<file path="config.mk">
export PLATFORM = ihp-sg13g2
export DESIGN_NAME = rtc_calendar_counter
export DESIGN_NICKNAME = d
export VERILOG_FILES = /design/src/rtl/rtc_calendar_counter.sv
export SDC_FILE = /design/constraint.sdc
export NUM_CORES = 1
export LEC_CHECK = 0
export BUFFER_PORTS_ARGS = -buffer_cell sg13g2_buf_2
export CAP_MARGIN = 20
export CORE_MARGIN = 24
export CORE_UTILIZATION = 40
export DETAILED_ROUTE_END_ITERATION = 10
export GPL_TIMING_DRIVEN = 0
export PLACE_DENSITY_LB_ADDON = 0.2
export RECOVER_POWER = 25
export SLEW_MARGIN = 10
export SYNTH_ARGS = -nofsm -noshare
export SYNTH_HDL_FRONTEND = slang
export SYNTH_SLANG_ARGS = --single-unit
</file>
<file path="constraint.sdc">
create_clock -name secclk -period 4.8 [get_ports secclk]
set_clock_uncertainty 0.15 [all_clocks]
set_input_delay 0 -clock secclk [delete_from_list [all_inputs] [get_ports secclk]]
set_output_delay 0 -clock secclk [all_outputs]
set_load 0.05 [all_outputs]
</file>
<file path="src/rtl/rtc_calendar_counter.sv">
// Calendar / time-of-day counter with prescaler, validated set port,
// Gregorian leap rules and single-cycle carry pulses.
module rtc_calendar_counter #(
   parameter int unsigned TICK_DIV   = 1,
   parameter int unsigned YEAR_W     = 16,
   parameter int unsigned INIT_YEAR  = 2023,
   parameter int unsigned INIT_MONTH = 5,
   parameter int unsigned INIT_DAY   = 9,
   parameter int unsigned INIT_WEEK  = 2
) (
   input  logic              secclk,
   input  logic              rst,
   input  logic              run,
   input  logic              set_valid,
   input  logic [YEAR_W-1:0] set_year,
   input  logic [3:0]        set_month,
   input  logic [4:0]        set_day,
   input  logic [4:0]        set_hour,
   input  logic [5:0]        set_minute,
   input  logic [5:0]        set_second,
   input  logic [2:0]        set_week,
   output logic [YEAR_W-1:0] year,
   output logic [3:0]        month,
   output logic [4:0]        day,
   output logic [4:0]        hour,
   output logic [5:0]        minute,
   output logic [5:0]        second,
   output logic [2:0]        week,
   output logic              sec_tick,
   output logic              min_carry,
   output logic              hour_carry,
   output logic              day_carry,
   output logic              set_ok,
   output logic              set_err
);

   localparam int unsigned PRESC_W = (TICK_DIV > 1) ? $clog2(TICK_DIV) : 1;

   logic [PRESC_W-1:0] r_presc;
   logic [YEAR_W-1:0]  r_year;
   logic [3:0]         r_month;
   logic [4:0]         r_day;
   logic [4:0]         r_hour;
   logic [5:0]         r_minute;
   logic [5:0]         r_second;
   logic [2:0]         r_week;
   logic               r_sec_tick;
   logic               r_min_carry;
   logic               r_hour_carry;
   logic               r_day_carry;
   logic               r_set_ok;
   logic               r_set_err;

   logic               w_tick;
   logic               w_set_good;
   logic [4:0]         w_dim_cur;
   logic [4:0]         w_dim_set;

   function automatic logic is_leap(input logic [YEAR_W-1:0] y);
      logic [YEAR_W-1:0] r100;
      logic [YEAR_W-1:0] r400;
      r100 = y % YEAR_W'(100);
      r400 = y % YEAR_W'(400);
      return (y[1:0] == 2'd0) && ((r100 != '0) || (r400 == '0));
   endfunction

   function automatic logic [4:0] days_in_month(input logic [3:0] m, input logic [YEAR_W-1:0] y);
      logic [4:0] d;
      case (m)
         4'd2:                     d = is_leap(y) ? 5'd29 : 5'd28;
         4'd4, 4'd6, 4'd9, 4'd11:  d = 5'd30;
         default:                  d = 5'd31;
      endcase
      return d;
   endfunction

   assign w_tick    = run && (r_presc == PRESC_W'(TICK_DIV - 1));
   assign w_dim_cur = days_in_month(r_month, r_year);
   assign w_dim_set = days_in_month(set_month, set_year);

   assign w_set_good = (set_month >= 4'd1) && (set_month <= 4'd12)
                    && (set_day >= 5'd1) && (set_day <= w_dim_set)
                    && (set_hour <= 5'd23) && (set_minute <= 6'd59)
                    && (set_second <= 6'd59)
                    && (set_week >= 3'd1) && (set_week <= 3'd7);

   // Reset > accepted set > tick; a rejected set lets the prescaler run on.
   always_ff @(posedge secclk) begin
      if (rst) begin
         r_presc      <= '0;
         r_year       <= YEAR_W'(INIT_YEAR);
         r_month      <= 4'(INIT_MONTH);
         r_day        <= 5'(INIT_DAY);
         r_hour       <= 5'd0;
         r_minute     <= 6'd0;
         r_second     <= 6'd0;
         r_week       <= 3'(INIT_WEEK);
         r_sec_tick   <= 1'b0;
         r_min_carry  <= 1'b0;
         r_hour_carry <= 1'b0;
         r_day_carry  <= 1'b0;
         r_set_ok     <= 1'b0;
         r_set_err    <= 1'b0;
      end else begin
         r_sec_tick   <= 1'b0;
         r_min_carry  <= 1'b0;
         r_hour_carry <= 1'b0;
         r_day_carry  <= 1'b0;
         r_set_ok     <= 1'b0;
         r_set_err    <= 1'b0;
         if (set_valid && w_set_good) begin
            r_presc  <= '0;
            r_year   <= set_year;
            r_month  <= set_month;
            r_day    <= set_day;
            r_hour   <= set_hour;
            r_minute <= set_minute;
            r_second <= set_second;
            r_week   <= set_week;
            r_set_ok <= 1'b1;
         end else begin
            r_set_err <= set_valid;
            if (w_tick) begin
               r_presc    <= '0;
               r_sec_tick <= 1'b1;
               // Whole cascade resolves on this edge.
               if (r_second >= 6'd59) begin
                  r_second    <= 6'd0;
                  r_min_carry <= 1'b1;
                  if (r_minute >= 6'd59) begin
                     r_minute     <= 6'd0;
                     r_hour_carry <= 1'b1;
                     if (r_hour >= 5'd23) begin
                        r_hour      <= 5'd0;
                        r_day_carry <= 1'b1;
                        r_week      <= (r_week >= 3'd7) ? 3'd1 : r_week + 3'd1;
                        if (r_day >= w_dim_cur) begin
                           r_day <= 5'd1;
                           if (r_month >= 4'd12) begin
                              r_month <= 4'd1;
                              r_year  <= r_year + YEAR_W'(1);
                           end else begin
                              r_month <= r_month + 4'd1;
                           end
                        end else begin
                           r_day <= r_day + 5'd1;
                        end
                     end else begin
                        r_hour <= r_hour + 5'd1;
                     end
                  end else begin
                     r_minute <= r_minute + 6'd1;
                  end
               end else begin
                  r_second <= r_second + 6'd1;
               end
            end else if (run) begin
               r_presc <= r_presc + PRESC_W'(1);
            end
         end
      end
   end

   assign year       = r_year;
   assign month      = r_month;
   assign day        = r_day;
   assign hour       = r_hour;
   assign minute     = r_minute;
   assign second     = r_second;
   assign week       = r_week;
   assign sec_tick   = r_sec_tick;
   assign min_carry  = r_min_carry;
   assign hour_carry = r_hour_carry;
   assign day_carry  = r_day_carry;
   assign set_ok     = r_set_ok;
   assign set_err    = r_set_err;

endmodule

</file>
# [Yosys cells after proc, flatten, opt, wreduce, memory -nomap -nowiden]
# Cells that the tools add are included.
[op_classes] add_sub_neg=8 n_div=4 n_lt_le_gt_ge=14 n_eq_ne=10 muxes=47 bitwise=4 reduce_logical=37
[op_table] operator="$mux W16" count=7
[op_table] operator="$mux W5" count=11
[op_table] operator="$mux W6" count=7
[op_table] operator="$logic_not A16 Y1" count=2
[op_table] operator="$mod A16 B7 Y16 const B" count=2
[op_table] operator="$mod A16 B9 Y16 const B" count=2
[op_table] operator="$reduce_bool A16 Y1" count=2
[op_table] operator="$mux W4" count=7
[op_table] operator="$mux W3" count=6
[op_table] operator="$add A16 B1 Y16 const B" count=1
[op_table] operator="$eq A4 B3 Y1 const B" count=4
[op_table] operator="$eq A4 B4 Y1 const B" count=4
[op_table] operator="$add A6 B1 Y6 const B" count=2
[op_table] operator="$ge A6 B6 Y1 const B" count=2
[op_table] operator="$le A6 B6 Y1 const B" count=2
[op_table] operator="$reduce_bool A2 Y1" count=6
[op_table] operator="$reduce_or A4 Y1" count=3
[op_table] operator="$logic_and A1 B1 Y1" count=11
[op_table] operator="$add A5 B1 Y5 const B" count=2
[op_table] operator="$eq A4 B2 Y1 const B" count=2
[op_table] operator="$pmux W2 S2" count=2
[op_table] operator="$mux W1" count=7
[op_table] operator="$reduce_and A6 Y1" count=1
[op_table] operator="$reduce_or A3 Y1" count=2
[op_table] operator="other kinds (22)" count=27
[totals] regBits=52 in_bits=49 output_inout_bits=51 wordCells=138

# [Longest topological paths before layout]
# Gate-level depths: netlist of run 1.
[logic_depth] word_depth=15 mapped_depth=30 depth_no_buf=22

# [Worst setup path before layout of run 1]
# No wires, ideal clock.
[synth_path] path_type="register to register" start="register r_year[14] (netlist: year[14])" end="register r_month[3] (netlist: month[3])" setup_ns=0.125 arrival_ns=3.835 required_time_ns=4.525 path_slack_ns=0.690 path_stages_with_launch=30 path_buffers=7 synth_period_minus_slack_ns=4.110 cell_sequence="dfrbpq_1 buf_4 and2_1 buf_2 a221oi_1 o21ai_1 buf_2 nand3_1 buf_2 a22oi_1 nor2b_1 mux2_1 nor3_1 a221oi_1 or4_1 and3_1 buf_2 or4_1 buf_2 a221oi_1 buf_2 and2_1 mux2_1 o21ai_1 mux2_1 o21ai_1 a21oi_2 nor4_1 o21ai_1 a21oi_2"
[synth_via] elab_chain_cells=9 elab_cells_between_ends=11 classes_between="2 x div; 1 x order compare; 2 x mux; 6 x reduce/logical"
[synth_lines] element="start, declared" line_no="40" text="logic [YEAR_W-1:0] r_year;"
[synth_lines] element="start signal, assigned" line_no="91" text="r_year <= YEAR_W'(INIT_YEAR);"
[synth_lines] element="start signal, assigned" line_no="113" text="r_year <= set_year;"
[synth_lines] element="start signal, assigned" line_no="141" text="r_year <= r_year + YEAR_W'(1);"
[synth_lines] element="$mod A16 B7 Y16 or $mod A16 B9 Y16 (tied branches)" line_no="62, 63"
[synth_lines] element="$reduce_bool A16 Y1 or $logic_not A16 Y1 (tied branches)" line_no="64" text="return (y[1:0] == 2'd0) && ((r100 != '0) || (r400 == '0));"
[synth_lines] element="$logic_or A1 B1 Y1 (*)" line_no="64"
[synth_lines] element="$logic_and A1 B1 Y1 (*)" line_no="64"
[synth_lines] element="$mux W1 (*)" line_no="70" text="4'd2: d = is_leap(y) ? 5'd29 : 5'd28;"
[synth_lines] element="$pmux W2 S2 (*)" line_no="69" text="case (m)"
[synth_lines] element="$ge A5 B5 Y1 (*)" line_no="137" text="if (r_day >= w_dim_cur) begin"
[synth_lines] element="$reduce_bool A2 Y1 (no source line) (*)"
[synth_lines] element="$reduce_and A5 Y1 (no source line) (*)"
[synth_lines] element="end signal, assigned" line_no="92" text="r_month <= 4'(INIT_MONTH);"
[synth_lines] element="end signal, assigned" line_no="114" text="r_month <= set_month;"
[synth_lines] element="end signal, assigned" line_no="143" text="r_month <= r_month + 4'd1;"
[synth_lines] element="end, declared" line_no="41" text="logic [3:0] r_month;"
# Mark *: on every way between the ends. The rest lies on a longest branch, timed or not.
# A chain may end at the register's enable or synchronous reset.

# [Worst setup path in the final report of run 1]
[layout_path] start="register r_year[11] (netlist: year[11])" end="register r_month[3] (netlist: month[3])"
# The elaborated chain is that of the path after synthesis.

==> impl_metrics.py, run 1 <==
metrics = {
    "status": {
        "status": "complete, no violations",
    },
    "floorplanning": {
        "die_y_um": 231,
        "std_cell_rows": 47,
        "io_pins": 100,
        "die_w_um": 231,
        "tap_cells": 0,
        "dieArea_sq_mm": 0.0533,
        "fp.coreArea_sq_mm": 0.0325,
        "start_util_pct": 41.2,
    },
    "pwr": {
        "switching_share_pct": 38.3,
        "p_per_area_mw_per_mm2": 118,
        "power_frac_comb_pct": 54.9,
        "seqPwrFrac_pct": 31.9,
        "p_clk_share_pct": 13.3,
        "p_leak_nw": 1070,
        "p_sw_uw": 749,
        "peakVddDrop_mv": 4.20,
        "intPower_mw": 1.21,
    },
    "sta": {
        "slew_headroom_pct": 86.7,
        "rsz0062_at_grt": "true",
        "timing.final.crit_share_pct": 94.9,
        "hold_viol": 0,
        "period_needed_ns": 4.56,
        "worst_pin_slew_ns": 0.333,
        "slew_viol_final": 0,
        "timing.final.ws_setup_ns": 0.243,
        "hold_ws_ns": 0.0475,
        "drv_fanout": 0,
        "finalSetupViolCount": 0,
        "clock.fmax_mhz": 219,
    },
    "place": {
        "dp_slack_ns": -0.867,
        "placed_cells": 1302,
        "io_buffers": 91,
        "dp_hpwl_mm": 29.1,
        "place_congestion": 0.502,
    },
    "synthesis": {
        "synth_top_area_cell": "dfrbpq_1",
        "syn_area_sq_mm": 0.0134,
        "seq_area_frac_synth_pct": 19.0,
        "yosysUniqueCellTypes": 39,
        "ys.flop_type": "dfrbpq_1",
        "synth_most_common_cell": "nand2_1",
        "avgSynthCellArea_sq_um": 12.0,
        "synth_seq_cells": 52,
        "ys_warn_count": 1,
        "syn_inst": 1111,
        "synth_area_leaders": "dfrbpq_1, nand2_1, a21oi_1",
        "synth_top_area_share_pct": 19.0,
        "synthTopCellsByCount": "nand2_1, a21oi_1, nor2_1, o21ai_1, and2_1",
    },
    "layout": {
        "fillers": 2037,
        "drive_gt1_share_pct": 16.5,
        "area_delta_synth_final_pct": 23.4,
        "num_antenna_cells": 0,
        "nets": 1466,
        "fin_cells": 1419,
    },
    "detailed_routing": {
        "ant_nets": 0,
        "vias_per_cell": 6.28,
        "drtIter0Drc": 461,
        "drc": 0,
        "num_vias": 8910,
        "drt_wl_total_mm": 36.3,
        "firstDrtPassIters": 5,
        "wire_per_inst_um": 25.6,
    },
    "grt": {
        "gr-total-overflow": 0,
        "grt_usage_pct": 8.70,
        "grt_pass1_wl_mm": 55.8,
        "grt_pass1_vias": 8653,
        "grt_max_degree": 9,
        "antenna_found_initial": 0,
    },
    "min_path": {
        "worstHoldPathType": "in2reg",
    },
    "setup_path": {
        "cp_max_fo": 8,
        "criticalPathCategory": "reg2reg",
        "cp-start-kind": "register",
        "cp_slowest_cell": "a221oi_1",
        "cp-end-kind": "register",
        "slowest_delay_ns": 0.27,
        "required_ns": 4.70,
        "cp_data_arrival_time_ns": 4.45,
    },
    "clocking": {
        "cts.clk_slew.worst_paths_ns": 0.03,
        "cts_buffers": 9,
        "insertion_delay_ns": 0.18,
        "htreeDepth": 3,
        "cts_root_buf": "buf_8",
        "clock-sinks": 52,
        "clock_path_buffers": 2,
        "cts_tree": "built",
    },
    "flow_run": {
        "max-cap-violations": 0,
    },
}
-- state kept, by name (all words and copies together) (netlist names) --
| register | flops |
|---|---|
| day | 5 |
| day_carry | 1 |
| hour | 5 |
| hour_carry | 1 |
| min_carry | 1 |
| minute | 6 |
| month | 4 |
| r_presc | 1 |
| sec_tick | 1 |
| second | 6 |
| set_err | 1 |
| set_ok | 1 |
| week | 3 |
| year | 16 |
-- cell type report --
class / instances / area [sq um] / area share, %
Buffer: 100 / 1200 / 7.26
Timing Repair Buffer: 247 / 2460 / 14.9
Clock inverter: 4 / 21.8 / 0.132
Multi-Input combinational cell: 918 / 9480 / 57.4
Inverter: 37 / 218 / 1.32
Clock buffer: 9 / 212 / 1.28
Sequential cell: 52 / 2550 / 15.4
Tie cell: 52 / 377 / 2.28
-- cells by family after synthesis --
logic type / Yosys count / synth area share, %
other: 1 / 0.0542
XOR/XNOR: 26 / 2.82
AND/OR/NAND/NOR: 560 / 39.4
flip-flops: 52 / 19.0
buffers and inverters: 140 / 10.7
multiplexers: 25 / 3.39
AO/OA/AOI/OAI: 307 / 24.6
-- power groups by stage --
stage / combinational, mW / sequential (mW) / clock (mW)
2_1_floorplan: 0.718 / 0.667 / 0
3_3_place_gp: 0.956 / 0.629 / 0
3_5_place_dp: 0.977 / 0.629 / 0
4_1_cts: 1.02 / 0.624 / 0.266
5_1_grt: 1.18 / 0.626 / 0.280
6_report: 1.07 / 0.624 / 0.259
-- critical path: cells and delay by family, from the launching register on --
family	cells	cell delay, ns
AO/OA/AOI/OAI	12	1.61
buffers and inverters	13	1.36
flip-flops	1	0.21
multiplexers	2	0.22
AND/OR/NAND/NOR	8	0.88
-- per-layer routing --
layer	GRT usage (%)	vias to the layer above	wire, um
Metal5	0	-	14
Metal1	-	4561	-
Metal3	13.9	257	15800
Metal2	21.8	4090	18900
Metal4	0	2	1510
-- path summary, 6_finish.rpt --
path / startpoint / end / slack (ns) / depth (start not counted)
hold reg to reg: r_presc / r_presc / 0.14 / 2
setup / recovery: year[11] / month[3] / 0.24 / 35
setup reg to reg: year[11] / month[3] / 0.24 / 35
hold / removal: set_year[6] / year[6] / 0.05 / 4
-- cell usage in the layout (no fill, tap or decap), types with 13 or more instances in the layout --
cell type	count
inv_1	38
o21ai_1	89
a22oi_1	27
buf_8	21
and3_1	16
buf_2	109
nand4_1	27
nor4_1	20
a21oi_2	13
or2_1	19
or3_1	19
nand3_1	39
dfrbpq_1	49
nor2_1	86
nor3_1	35
a21oi_1	92
buf_4	21
and2_1	56
buf_1	155
tiehi	52
a21o_1	40
nor2b_1	13
nand2_2	20
nand2_1	118
dlygate4sd3_1	45
xnor2_1	26
mux2_1	24
nand2b_1	30
a221oi_1	45
-- metrics by stage --
| step | cell area, sq um | utilization, % | setup TNS, ns | total power [mW] |
|---|---|---|---|---|
| after global placement | 14600 | 44.9 | 0 | 1.59 |
| after CTS | 16100 | 49.5 | 0 | 1.91 |
| final | 16500 | 50.9 | 0 | 1.96 |
| after global routing | 16500 | 50.9 | -0.187 | 2.08 |
| after floorplan | 13800 | - | 0 | 1.39 |
| after detailed placement | 14900 | 46.0 | -27.66 | 1.61 |
-- what timing repair did --
item,4_1_cts,5_1_grt
pin swaps,13,43
gates resized for setup,5,52
hold buffers,45,0
gates cloned,0,0
setup buffers,18,44
hold endpoints to repair,46,0
endpoints found under the setup margin,45,50
Power figures use the tool's default switching activity.
==> inputs of run 2 (changes only) <==
--- a/config.mk
+++ b/config.mk
@@ -5,8 +5,8 @@
 export SDC_FILE = /design/constraint.sdc
 export NUM_CORES = 1
 export LEC_CHECK = 0
+export ABC_AREA = 1
 export BUFFER_PORTS_ARGS = -buffer_cell sg13g2_buf_2
-export CAP_MARGIN = 20
 export CORE_MARGIN = 24
 export CORE_UTILIZATION = 40
 export DETAILED_ROUTE_END_ITERATION = 10
==> impl_metrics.py, run 2 <==
metrics = {
    "status": {
        "status": "complete, no violations",
    },
    "setup_path": {
        "cp-end-kind": "register",
        "cp_slowest_cell": "dfrbpq_2",
        "slowest_delay_ns": 0.20,
        "regToRegSetupSlack_ns": 0.09,
        "cp-start-kind": "register",
        "cp-startpoint": "year[15]",
        "path_buf_inv": 7,
        "required_ns": 4.71,
        "critPathTopFamily": "simple AND/OR/NAND/NOR gates",
        "cp_data_arrival_time_ns": 4.62,
        "cp_max_fo": 8,
        "timing.rr.start": "year[15]",
        "cp_common_cell": "nand2_2",
        "regToRegEndpoint": "year[4]",
        "r2r_cells": 53,
        "criticalPathCategory": "reg2reg",
    },
    "place": {
        "placed_area_sq_mm": 0.0108,
        "dp_hpwl_mm": 18.4,
        "place_congestion": 0.514,
        "io_buffers": 98,
    },
    "synthesis": {
        "avgSynthCellArea_sq_um": 11.3,
        "synth_top_area_share_pct": 27.1,
        "ys_warn_count": 1,
        "syn_area_sq_mm": 0.00941,
        "syn_inst": 832,
        "ys.flop_type": "dfrbpq_1",
        "synthTopCellsByCount": "nand2_1, inv_1, nand3_1, nor2_1, nand2_2",
        "synth_seq_cells": 52,
        "synth_area_leaders": "dfrbpq_1, nand2_1, nand3_1",
        "synth_most_common_cell": "nand2_1",
        "yosysUniqueCellTypes": 34,
        "synth_top_area_cell": "dfrbpq_1",
        "seq_area_frac_synth_pct": 27.1,
    },
    "floorplanning": {
        "dieArea_sq_mm": 0.0405,
        "die_y_um": 201,
        "tap_cells": 0,
        "fp.coreArea_sq_mm": 0.0226,
        "io_pins": 100,
        "start_util_pct": 41.7,
        "std_cell_rows": 39,
        "die_w_um": 201,
    },
    "grt": {
        "grt_usage_pct": 7.55,
        "grt_max_degree": 9,
        "gr-total-overflow": 0,
        "grt_pass1_wl_mm": 35.7,
        "antenna_found_initial": 0,
        "grt_pass1_vias": 5888,
    },
    "sta": {
        "timing.final.crit_share_pct": 98.1,
        "finalSetupTns_ns": 0,
        "rsz0062_at_grt": "true",
        "slew_viol_final": 0,
        "slew_headroom_pct": 89.7,
        "period_needed_ns": 4.71,
        "drv_fanout": 0,
        "finalSetupViolCount": 0,
        "worst_pin_slew_ns": 0.259,
        "clock.fmax_mhz": 212,
        "hold_viol": 0,
    },
    "clocking": {
        "cts_tree": "built",
        "clock-sinks": 52,
        "insertion_delay_ns": 0.18,
        "cts_buffers": 9,
        "cts_root_buf": "buf_8",
        "clock_path_buffers": 2,
        "cts.clk_slew.worst_paths_ns": 0.04,
        "htreeDepth": 3,
    },
    "layout": {
        "final_common_cell": "nand2_1",
        "area_delta_synth_final_pct": 32.4,
        "num_antenna_cells": 0,
        "final_cell_mix": "nand2_1, buf_2, inv_1, buf_1, nand3_1",
        "largest_register_ffs": 16,
        "fin_area_sq_mm": 0.0125,
        "nets": 1168,
        "fillers": 1393,
        "multiInputGateArea_sq_mm": 0.00621,
        "seq_area_sq_mm": 0.00256,
        "drive_gt1_share_pct": 23.7,
    },
    "min_path": {
        "worstHoldPathType": "in2reg",
        "hold_depth": 5,
        "hold_start": "set_month[0]",
        "min_to": "month[0]",
    },
    "pwr": {
        "p_leak_nw": 690,
        "p_sw_uw": 412,
        "peakVddDrop_mv": 1.64,
        "intPower_uw": 921,
        "p_clk_share_pct": 19.2,
        "power_frac_comb_pct": 36.3,
        "p_per_area_mw_per_mm2": 107,
        "seqPwrFrac_pct": 44.5,
        "switching_share_pct": 30.9,
    },
    "detailed_routing": {
        "drtIter0Drc": 350,
        "firstDrtPassIters": 4,
        "drt_wl_total_mm": 23.6,
        "drc": 0,
        "ant_nets": 0,
        "vias_per_cell": 5.40,
        "wire_per_inst_um": 21.1,
        "num_vias": 6053,
    },
    "flow_run": {
        "max-cap-violations": 0,
    },
}
[run 2: cell count changes after synthesis, moves of 37 or more]
cell	before	now
and2_1	56	6
inv_1	35	96
a21oi_1	93	52
nand3_1	39	90
nand2_2	17	68
a221oi_1	45	8
o21ai_1	89	46
buf_1	53	13
a21o_1	40	1
[run 2: layout make-up]
cell class / count / share of cell area, %
Clock buffer: 9 / 1.70
Sequential cell: 52 / 20.5
Timing Repair Buffer: 226 / 18.1
Multi-Input combinational cell: 655 / 49.9
Buffer: 23 / 2.05
Inverter: 100 / 4.51
Clock inverter: 4 / 0.175
Tie cell: 52 / 3.03
[run 2: worst max path at each step]
stage,end,depth (start not counted)
after global routing,year[4],53
after CTS,year[4],58
after global placement,year[4],52
after detailed placement,year[6],57
after floorplan,year[4],55
final,year[4],53
[run 2: timing repair]
| action | CTS | global route |
|---|---|---|
| setup endpoints to repair | 39 | 49 |
| endpoints found under the hold margin | 35 | 0 |
| pin swaps | 4 | 38 |
| setup buffers | 25 | 53 |
| gates resized for setup | 13 | 72 |
| hold buffers | 33 | 0 |
[run 2: kinds of logic (layout without fill, tap and decap cells)]
kind of cell | after synthesis | count (layout) | synth area share [%]
buffers and inverters | 124 | 362 | 8.37
AOI/OAI and AO/OA | 129 | 129 | 13.6
other | 1 | 52 | 0.0772
DFF | 52 | 52 | 27.1
and+or+nand+nor | 490 | 490 | 45.4
xor gates and xnor gates | 36 | 36 | 5.56
[run 2: power by group through the flow]
| stage | Combinational (mW) | Sequential (mW) | Clock [mW] |
|---|---|---|---|
| 6_report | 0.484 | 0.593 | 0.255 |
| 3_3_place_gp | 0.422 | 0.599 | 0 |
| 2_1_floorplan | 0.315 | 0.617 | 0 |
| 5_1_grt | 0.541 | 0.594 | 0.280 |
| 4_1_cts | 0.448 | 0.593 | 0.262 |
| 3_5_place_dp | 0.426 | 0.599 | 0 |
[run 2: worst register-to-register path, delay by kind of cell, from the launching register on]
| kind | cells | stage delay, ns |
|---|---|---|
| xor+xnor | 1 | 0.11 |
| flops | 1 | 0.20 |
| buf+inv | 7 | 0.63 |
| simple gates | 44 | 3.45 |
| compound gates | 1 | 0.09 |
[run 2: per-layer routing]
metal	vias up	part of all wire (%)	track usage [%]	routed length [um]
Metal3	104	45	13.0	10700
Metal2	2666	52	17.6	12300
Metal4	2	2.3	0.0884	547
Metal5	-	0.0085	0	2
Metal1	3281	-	-	-
[run 2: metrics by stage]
step	instances	worst slack (ns)	total power, mW	hold slack, ns	utilization, %
after floorplan	883	0.223	0.932	-0.0919	-
after global placement	981	-0.219	1.02	-0.0210	47.2
after detailed placement	998	-0.451	1.02	-0.0172	47.8
after CTS	1069	0.000837	1.30	0.00256	52.2
after global routing	1121	-0.295	1.42	0.0212	55.2
final	1121	0.0892	1.33	0.0175	55.2
